<file path="config.mk">
export PLATFORM = asap7
export DESIGN_NAME = dtc_vote_window
export DESIGN_NICKNAME = d
export VERILOG_FILES = /design/src/rtl/dtc_vote_pkg.sv /design/src/rtl/dtc_vote_lane.sv /design/src/rtl/dtc_vote_window.sv
export SDC_FILE = /design/constraint.sdc
export NUM_CORES = 1
export LEC_CHECK = 0
export CAP_MARGIN = 15
export CORE_MARGIN = 0.5
export CORE_UTILIZATION = 48
export CORNER = TC
export DETAILED_ROUTE_END_ITERATION = 10
export DONT_BUFFER_PORTS = 1
export PLACE_DENSITY_LB_ADDON = 0.2
export SLEW_MARGIN = 20
export SYNTH_ARGS = -nofsm -noshare
export SYNTH_HDL_FRONTEND = slang
export SYNTH_SLANG_ARGS = --single-unit
</file>
<file path="constraint.sdc">
# times in ps, capacitances in fF
create_clock -name clk -period 300 [get_ports clk]
set_clock_uncertainty 15 [all_clocks]
set_input_delay 30 -clock clk [delete_from_list [all_inputs] [get_ports clk]]
set_output_delay 30 -clock clk [all_outputs]
set_load 3 [all_outputs]
</file>
<file path="src/rtl/dtc_vote_pkg.sv">
// Shared definitions for the dtc_vote_window majority voter: FSM state
// encoding and the counter-width helper used to size vote counters.
package dtc_vote_pkg;

  typedef enum logic {
    ACCUM = 1'b0,
    EMIT  = 1'b1
  } vote_state_t;

  // Bits needed to hold any count in 0..window inclusive.
  function automatic int unsigned cnt_width(input int unsigned window);
    int unsigned w;
    w = $clog2(window + 32'd1);
    if (w == 32'd0) begin
      w = 32'd1;
    end else begin
      w = w;
    end
    return w;
  endfunction

endpackage

</file>
<file path="src/rtl/dtc_vote_lane.sv">
// One vote lane: a saturation-free counter of '1' votes for a single bit of
// the classifier vector. Clear wins over increment.
module dtc_vote_lane #(
  parameter int CW = 5
) (
  input  logic          clk,
  input  logic          rst,
  input  logic          inc,
  input  logic          clr,
  output logic [CW-1:0] cnt
);

  logic [CW-1:0] cnt_r;

  // Vote counter register
  always_ff @(posedge clk) begin
    if (rst) begin
      cnt_r <= {CW{1'b0}};
    end else if (clr) begin
      cnt_r <= {CW{1'b0}};
    end else if (inc) begin
      cnt_r <= cnt_r + {{(CW-1){1'b0}}, 1'b1};
    end else begin
      cnt_r <= cnt_r;
    end
  end

  assign cnt = cnt_r;

endmodule

</file>
<file path="src/rtl/dtc_vote_window.sv">
// Windowed per-bit strict-majority voter placed after a decision-tree
// classifier node; emits one voted vector per full window or flush.
module dtc_vote_window
  import dtc_vote_pkg::*;
#(
  parameter int WIDTH  = 8,
  parameter int WINDOW = 16,
  parameter int CW     = cnt_width(WINDOW)
) (
  input  logic             clk,
  input  logic             rst,
  input  logic             in_valid,
  output logic             in_ready,
  input  logic [WIDTH-1:0] in_data,
  input  logic             flush,
  output logic             out_valid,
  input  logic             out_ready,
  output logic [WIDTH-1:0] out_data,
  output logic [CW-1:0]    out_n
);

  localparam logic [CW-1:0] WIN_C = CW'(WINDOW);

  vote_state_t      state_r;
  vote_state_t      state_nxt_s;
  logic [CW-1:0]    n_r;
  logic [CW-1:0]    n_post_s;
  logic             out_valid_r;
  logic [WIDTH-1:0] out_data_r;
  logic [CW-1:0]    out_n_r;

  logic             accept_s;
  logic             close_s;
  logic             handshake_s;
  logic [WIDTH-1:0] vote_s;
  logic [CW-1:0]    cnt_s      [WIDTH];
  logic [CW-1:0]    cnt_post_s [WIDTH];

  assign accept_s    = in_valid && (state_r == ACCUM);
  assign handshake_s = out_valid_r && out_ready;
  assign n_post_s    = n_r + {{(CW-1){1'b0}}, accept_s};

  // A close needs at least one sample in the window, counting this beat's.
  assign close_s = (state_r == ACCUM) &&
                   ((accept_s && (n_post_s == WIN_C)) ||
                    (flush && (n_post_s != {CW{1'b0}})));

  genvar gi;
  generate
    for (gi = 0; gi < WIDTH; gi++) begin : g_lane
      dtc_vote_lane #(
        .CW (CW)
      ) u_lane (
        .clk (clk),
        .rst (rst),
        .inc (accept_s && in_data[gi]),
        .clr (handshake_s),
        .cnt (cnt_s[gi])
      );
      assign cnt_post_s[gi] = cnt_s[gi] + {{(CW-1){1'b0}}, (accept_s && in_data[gi])};
    end
  endgenerate

  // Strict majority per lane, compared one bit wider than the counters
  always_comb begin
    vote_s = {WIDTH{1'b0}};
    for (int i = 0; i < WIDTH; i++) begin
      vote_s[i] = ({cnt_post_s[i], 1'b0} > {1'b0, n_post_s});
    end
  end

  // FSM next-state decode
  always_comb begin
    state_nxt_s = state_r;
    case (state_r)
      ACCUM: begin
        if (close_s) begin
          state_nxt_s = EMIT;
        end else begin
          state_nxt_s = ACCUM;
        end
      end
      EMIT: begin
        if (handshake_s) begin
          state_nxt_s = ACCUM;
        end else begin
          state_nxt_s = EMIT;
        end
      end
      default: begin
        state_nxt_s = ACCUM;
      end
    endcase
  end

  // FSM state register
  always_ff @(posedge clk) begin
    if (rst) begin
      state_r <= ACCUM;
    end else begin
      state_r <= state_nxt_s;
    end
  end

  // Sample counter: counts accepted beats, cleared by the output handshake
  always_ff @(posedge clk) begin
    if (rst) begin
      n_r <= {CW{1'b0}};
    end else if (handshake_s) begin
      n_r <= {CW{1'b0}};
    end else if (accept_s) begin
      n_r <= n_post_s;
    end else begin
      n_r <= n_r;
    end
  end

  // Output registers: loaded on close, held through the stall
  always_ff @(posedge clk) begin
    if (rst) begin
      out_valid_r <= 1'b0;
      out_data_r  <= {WIDTH{1'b0}};
      out_n_r     <= {CW{1'b0}};
    end else if (close_s) begin
      out_valid_r <= 1'b1;
      out_data_r  <= vote_s;
      out_n_r     <= n_post_s;
    end else if (handshake_s) begin
      out_valid_r <= 1'b0;
      out_data_r  <= out_data_r;
      out_n_r     <= out_n_r;
    end else begin
      out_valid_r <= out_valid_r;
      out_data_r  <= out_data_r;
      out_n_r     <= out_n_r;
    end
  end

  assign in_ready  = (state_r == ACCUM);
  assign out_valid = out_valid_r;
  assign out_data  = out_data_r;
  assign out_n     = out_n_r;

endmodule

</file>
; ---- Word level (Yosys, flattened, before mapping)
; Index checks and enable logic that the tools add are counted.
[totals]
register_bits = 60
inputBits = 13
[op_classes]
n_addsub = 17
magnitude_cmp = 8
eq_ne = 1
muxes = 5
bitwise = 1
n_reduce_logical = 17
[ops]
columns = op, n
row1 = $gt 6x5->1, 8
row2 = $add 5x1->5, 9
row3 = $add 5x1->5 const B, 8
row4 = $logic_and 1x1->1, 13
row5 = $eq 5x5->1 const B, 1
row6 = $reduce_bool 5->1, 1
row7 = $mux 1, 4
row8 = $pmux 1 s2, 1
row9 = $reduce_bool 2->1, 1
row10 = $reduce_or 2->1, 1
row11 = $logic_or 1x1->1, 1
row12 = $not 1->1, 1

; ---- Longest topological paths before layout
; Gate-level depths: netlist of the first run.
[depth]
word_depth = 9
mapped_depth = 10
ltp_nobuf = 6

; ---- Modules after synthesis
; Synthesis of the first run repeated with hierarchy kept, for this count alone.
[hier_totals]
cells_unflattened = 502
hier_area_um2 = 63.846
[modules_own_cells]
columns = module, instances, cells_each, area_each_um2
row1 = dtc_vote_window, 1, 310, 37.952
row2 = dtc_vote_lane, 8, 24, 3.237

; ---- Least setup slack after synthesis of the first run
; No wires, ideal clock.
[synth_timing]
kind = reg-to-reg
startpoint = register state_r
endpoint = register out_n_r[3], in the netlist out_n[3]
t_arrival_ps = 313.2
slack_ps = -48.3
stages_incl_launch_ff = 9
n_path_buf = 3
period_less_slack_ps = 348.3
path_cell_list = DFFHQNx1 > NAND2x2 > OR3x1 > BUFx6f > OAI22x1 > AO221x1 > BUFx6f > BUFx4f > OA211x2
[synth_via]
elab_chain_len = 7
[synth_lines]
columns = element, line
row1 = "start, declared", dtc_vote_window.sv:24  ; vote_state_t state_r;
row2 = "start signal, assigned", dtc_vote_window.sv:101  ; state_r <= state_nxt_s;
row3 = $not 1->1 (*), --
row4 = $logic_and 1x1->1, dtc_vote_window.sv:39  ; assign accept_s = in_valid && (state_r == ACCUM);
row5 = $add 5x1->5, dtc_vote_window.sv:41  ; assign n_post_s = n_r + {{(CW-1){1'b0}}, accept_s};
row6 = $eq 5x5->1 or $reduce_bool 5->1 (tied branches), "dtc_vote_window.sv:45, dtc_vote_window.sv:46"
row7 = "$logic_and 1x1->1, on equally long branches", "dtc_vote_window.sv:45, dtc_vote_window.sv:46"
row8 = $logic_or 1x1->1, dtc_vote_window.sv:45  ; ((accept_s && (n_post_s == WIN_C)) ||
row9 = $logic_and 1x1->1, dtc_vote_window.sv:44  ; assign close_s = (state_r == ACCUM) &&
row10 = "end signal, assigned", dtc_vote_window.sv:123  ; out_n_r <= {CW{1'b0}};
row11 = "end signal, assigned", dtc_vote_window.sv:127  ; out_n_r <= n_post_s;
row12 = "end signal, assigned", dtc_vote_window.sv:131  ; out_n_r <= out_n_r;
row13 = "end, declared", dtc_vote_window.sv:30  ; logic [CW-1:0] out_n_r;
; Every way passes the cells marked *; elsewhere a longest branch is shown, timed or not.
; A chain may end at the register's enable or synchronous reset.

; ---- Worst setup path after layout of the first run
[layout_timing]
startpoint = register n_r[0]
endpoint = register out_data_r[0], in the netlist out_data[0]
[layout_via]
elab_chain_len = 5
[layout_lines]
columns = element, line
row1 = "start, declared", dtc_vote_window.sv:26  ; logic [CW-1:0] n_r;
row2 = "start signal, assigned", dtc_vote_window.sv:108  ; n_r <= {CW{1'b0}};
row3 = "start signal, assigned", dtc_vote_window.sv:110  ; n_r <= {CW{1'b0}};
row4 = "start signal, assigned", dtc_vote_window.sv:112  ; n_r <= n_post_s;
row5 = $add 5x1->5 (*), dtc_vote_window.sv:41
row6 = "parallel branches: the longest is 4 deep, another holds $gt 6x5->1", --
row7 = "end signal, assigned", dtc_vote_window.sv:122  ; out_data_r <= {WIDTH{1'b0}};
row8 = "end signal, assigned", dtc_vote_window.sv:126  ; out_data_r <= vote_s;
row9 = "end signal, assigned", dtc_vote_window.sv:130  ; out_data_r <= out_data_r;
row10 = "end, declared", dtc_vote_window.sv:29  ; logic [WIDTH-1:0] out_data_r;
; Mark *: on every way between the ends.

==> impl_metrics.toml, run 1 <==
[clock_network]
clkSinkCount = 60
numCtsBuffers = 9
h-tree-depth = 3
clk_latency_ps = 64
clock-root-buffer = "BUFx2"
path_clk_slew_ps = 32
cts_tree = "done"
clock_path_buffers = 2

[grt]
grt_pass1_vias = 2894
grt_max_degree = 47
overflow = 0
grt.total_usage = 0.0982
grt_pass1_wl_um = 1360

[critical_path]
reg2reg_to = "out_data[0]"
cp_cell_sequence = "OR3x1, OR3x1, BUFx3, XNOR2x2, AO21x1, AOI211x1, AOI221x1"
worstPathMaxFanout = 8
critPathLaunchType = "register"
crit_family = "simple AND/OR/NAND/NOR gates"
crit_buf_inv = 1
crit_path_max_incr_delay_ps = 60
cp-end-kind = "register"
r2r-start = "n_r[0]"
critPathSlowestCell = "DFFHQNx1"
crit_required_ps = 333
critPathArrivalTime_ps = 335
ff2ff_path_depth = 7
worstSetupPathType = "register to register"
crit_path_frequent_cell = "OR3x1"
regToRegSetupSlack_ps = -2

[drt]
post-route-drc-count = 0
wl_m3_um = 454
drt-total-wl_um = 889
wl_m2_um = 353
first_pass_iters = 3
antenna_left = 0
wl_m4_um = 62
vias = 3094
drt-vias-per-instance = 6.81
drtIter0Drc = 67
routed_wire_length_per_instance_um = 1.96

[placed_design]
portBuffers = 0
dp_cells = 408
gp_congestion = 0.513
hpwl_um = 540

[outcome]
violations = "setup timing"
status = "complete, but fails checks"

[sta]
final_hold_viol_count = 0
relSlewSlack = 0.780
setup_ws_ps = -2.27
fin_crit_sh = 1.01
fmax_mhz = 3310
min_period_ps = 302
tightestPinTransition_ps = 70.3
grt_setup_unrepaired = "yes"
slew_viol_final = 0
setup_violations = 2

[min_path]
min_from = "rst"
whs_endpoint = "out_valid"
min_path_type = "input port to register"
min_path_cells = 3

[synthesis]
ys_types = 28
yosysSeqAreaShare = 0.379
ys_ff_latch = 60
synth_nets = 330
ys.flop_type = "DFFHQNx1"
syn_area_per_cell_um2 = 0.145
yosysWarnings = 1
synth_cells = 317
syn_area_um2 = 46.1
synth_async_sr_flop_share = 0

[die]
dieArea_um2 = 117
die_h_um = 10.8
core-area_um2 = 94.5
num_io_pins = 28
row_count = 36
initial_core_util = 0.488
die_w_um = 10.8

[run]
maxCapViolCount = 0

[layout]
mostFrequentLayoutCell = "DFFHQNx1"
layout_common_cells = "59 x DFFHQNx1, 43 x AND2x2, 33 x BUFx2"
nets = 390
drive_gt1_frac = 0.458
nFillCells = 502
antennaDiodeCount = 0
syn_to_final_growth_pct = 17.3
layoutNonFillerInstCount = 454

[power]
p_per_area_nw_per_um2 = 10800
clockPowerShare = 0.333
p_leak_nw = 52.5
internal_power_mw = 0.424
power_mw = 0.586
sw_frac_of_total = 0.277
max-vdd-ir-drop_uv = 3690
switching_power_mw = 0.162
pwr-share-seq = 0.466
comb_power_share = 0.200
==> worst reg2reg max path, stage by stage (launching register included) <==
cell and delay, ps:
DFFHQNx1 60, OR3x1 39, OR3x1 42, BUFx3 25
XNOR2x2 41, AO21x1 25, AOI211x1 20, AOI221x1 18
==> synth_stat cells, types with 9 or more instances <==
master	count	area share
OR2x2	10	0.019
OR3x1	11	0.021
NAND3x1	9	0.031
AND3x1	12	0.023
OAI21x1	16	0.040
DFFHQNx1	60	0.38
NAND2x1	9	0.017
INVx1	27	0.026
AO221x1	17	0.054
XOR2x2	25	0.087
AND2x2	44	0.083
AO21x1	17	0.032
==> cell type report <==
cell class | count | area [um2] | share of cell area
multi-input combinational | 220 | 26.3 | 0.487
sequential | 60 | 17.5 | 0.324
timing repair buffer | 59 | 5.09 | 0.0941
tap | 72 | 2.10 | 0.0388
clock buffer | 15 | 1.81 | 0.0334
inverter | 27 | 1.18 | 0.0218
clock inverter | 1 | 0.0729 | 0.00135
==> state kept, by name, summed over array words and instances (netlist names) <==
register and cells:
n_r 5, state_r 1, out_n 5, g_lane.u_lane.cnt 40, out_data 8, out_valid 1
==> how the worst max path moves through the flow <==
| stage | to | cells after the start | from |
|---|---|---|---|
| after floorplan | out_data[2] | 9 | n_r[0] |
| after global placement | out_n[4] | 7 | n_r[0] |
| after detailed placement | out_data[4] | 6 | state_r |
| after CTS | out_data[5] | 7 | state_r |
| after global routing | out_data[4] | 7 | n_r[0] |
| final | out_data[0] | 7 | n_r[0] |
==> power by group through the flow <==
stage          logic, mW  clock network [mW]  registers (mW)
4_1_cts            0.116               0.197           0.273
5_1_grt            0.123               0.205           0.274
3_5_place_dp       0.106                   0           0.283
3_3_place_gp       0.105                   0           0.284
2_1_floorplan     0.0968                   0           0.284
6_report           0.117               0.195           0.273
==> logic make-up (layout without fill, tap and decap cells) <==
family	count (synthesis)	after routing	share of synthesized area
adder cells (fa/ha/maj)	8	8	0.0228
flip-flops	60	60	0.379
buffers and inverters	40	102	0.0626
XOR/XNOR	28	31	0.0974
AO/OA/AOI/OAI	75	75	0.216
AND/OR/NAND/NOR	106	106	0.222
==> what timing repair did <==
item                                    CTS  global route
cloned                                    2             2
gates resized for setup                   2             4
endpoints found under the setup margin    3             9
hold buffers                             21             2
pin swaps                                 1            16
setup buffers                             0             3
endpoints found under the hold margin    56             2
==> through the flow <==
step / cell area (um2) / utilization / hold WS, ps / TNS (ps) / setup WS (ps)
2_1_floorplan: 46.3 / - / 30.0 / -351 / -28.7
6_report: 54.1 / 0.573 / 2.10 / -2.56 / -2.27
5_1_grt: 54.1 / 0.573 / 0.346 / -72.3 / -9.02
4_1_cts: 53.4 / 0.565 / 2.16 / 0 / 0.451
3_5_place_dp: 49.6 / 0.525 / 8.31 / 0 / 3.16
3_3_place_gp: 49.6 / 0.525 / 8.43 / 0 / 4.92
==> per-layer routing <==
metal / GRT usage / vias to the layer above / share of wire
M1: - / 1239 / -
M2: 0.222 / 1715 / 0.40
M3: 0.196 / 117 / 0.51
M4: 0.0275 / 23 / 0.070
M5: 0.0333 / 0 / 0.020
M6: 0 / 0 / 0
M7: 0 / - / 0
(Power assumes the default switching activity.)
==> run 2, diff against run 1 <==
SETUP_SLACK_MARGIN = 50.0   (was default)
clock period = 260 ps   (was 300 ps; I/O delays follow)
==> impl_metrics.toml, run 2 (same netlist as run 1, synthesis figures left out) <==
[placed_design]
portBuffers = 0
hpwl_um = 549
dp_cells = 427
gp_congestion = 0.539
placed_area_um2 = 52.2

[clock_network]
clock_path_buffers = 2
clock-root-buffer = "BUFx2"
path_clk_slew_ps = 32
clkSinkCount = 60
numCtsBuffers = 9
h-tree-depth = 3
ctsHoldBuffers = 19
cts_tree = "done"
clk_latency_ps = 62

[grt]
overflow = 0
grt.total_usage = 0.100
grt_max_degree = 47
grt_pass1_vias = 2949
grt_pass1_wl_um = 1400

[sta]
setup_violations = 25
min_period_ps = 299
slew_viol_final = 0
tightestPinTransition_ps = 81.6
setup_ws_ps = -38.6
hold_ws_ps = -14.6
relSlewSlack = 0.745
final_hold_viol_count = 8
fin_crit_sh = 1.15
fmax_mhz = 3350
grt_setup_unrepaired = "yes"

[die]
die_w_um = 10.8
core-area_um2 = 94.5
dieArea_um2 = 117
row_count = 36
initial_core_util = 0.488
num_io_pins = 28
die_h_um = 10.8

[critical_path]
worstSetupPathType = "register to register"
critical_path.endpoint = "out_data[7]"
worstPathMaxFanout = 4
critPathLaunchType = "register"
critPathArrivalTime_ps = 330
ff2ff_path_depth = 7
startpoint = "state_r"
r2r-start = "state_r"
crit_required_ps = 292
regToRegSetupSlack_ps = -39
cp-end-kind = "register"
reg2reg_to = "out_data[7]"

[drt]
drtIter0Drc = 66
first_pass_iters = 4
antenna_left = 0
wl_m2_um = 358
vias = 3196
drt-vias-per-instance = 6.73
routed_wire_length_per_instance_um = 1.87
drt-total-wl_um = 889
wl_m3_um = 441
post-route-drc-count = 0
wl_m4_um = 62

[run]
maxCapViolCount = 0

[outcome]
violations = "hold timing, setup timing"
status = "complete, but fails checks"

[min_path]
min_path_type = "input port to register"

[layout]
layoutNonFillerInstCount = 475
seq_area_um2 = 17.5
fin_area_um2 = 57.5
drive_gt1_frac = 0.509
syn_to_final_growth_pct = 24.6
largest_reg_flops = 40
layout_common_cells = "59 x DFFHQNx1, 49 x BUFx3, 42 x AND2x2"
nFillCells = 464
multi_input_area_um2 = 27.4
nets = 411
mostFrequentLayoutCell = "DFFHQNx1"
antennaDiodeCount = 0

[power]
p_per_area_nw_per_um2 = 12000
max-vdd-ir-drop_uv = 6930
power_mw = 0.688
p_leak_nw = 58.9
[run 2: timing repair]
item                                    4_1_cts  5_1_grt
hold endpoints to repair                     60       13
endpoints found under the setup margin       58       61
pin swaps                                     4        1
gates cloned                                  4        0
setup buffers                                 9        0
gates resized for setup                      16        4
[run 2: worst min-delay path by stage]
stage / start / to / slack [ps] / cells past startpoint
3_5_place_dp: rst / state_r / 5 / 1
6_report: in_valid / g_lane[1].u_lane.cnt[0] / -15 / 4
5_1_grt: in_valid / g_lane[1].u_lane.cnt[0] / -22 / 4
4_1_cts: in_valid / g_lane[1].u_lane.cnt[0] / -18 / 4
2_1_floorplan: out_ready / out_valid / 26 / 2
3_3_place_gp: rst / state_r / 4 / 1
[run 2: critical path, stage by stage (launching register included)]
cell and delay [ps]:
DFFHQNx2 72, BUFx3 32, NAND3x1 20, OR5x1 57, XOR2x2 40, AO21x1 18, AOI211x1 12, AOI221x1 17
[run 2: per-stage QoR]
stage | util | TNS, ps | setup slack (ps)
floorplan | - | -950 | -68.5
CTS | 0.607 | -542 | -36.5
finish | 0.608 | -555 | -38.6
global route | 0.608 | -775 | -45.9
detailed placement | 0.552 | -474 | -33.0
global placement | 0.552 | -427 | -32.3
[run 2: area by class of cell]
type | count | share of cell area
clock buffers | 15 | 0.0315
clock inverters | 1 | 0.00127
inverters | 27 | 0.0208
multi-input cells | 220 | 0.476
flip-flops and latches | 60 | 0.305
well taps | 72 | 0.0365
repair buffers | 80 | 0.129
[run 2: routing by layer]
layer | up-vias | track usage | part of all wire
M7 | - | 0 | 0
M6 | 0 | 0 | 0
M5 | 0 | 0.0370 | 0.029
M4 | 29 | 0.0193 | 0.070
M3 | 149 | 0.206 | 0.50
M2 | 1746 | 0.225 | 0.40
M1 | 1272 | - | -
[run 2: report_power, final]
group          leakage (nW)  switching, mW  internal (mW)
Sequential             13.3         0.0140          0.298
Combinational          43.3         0.0756         0.0750
Clock                  2.36          0.101          0.124
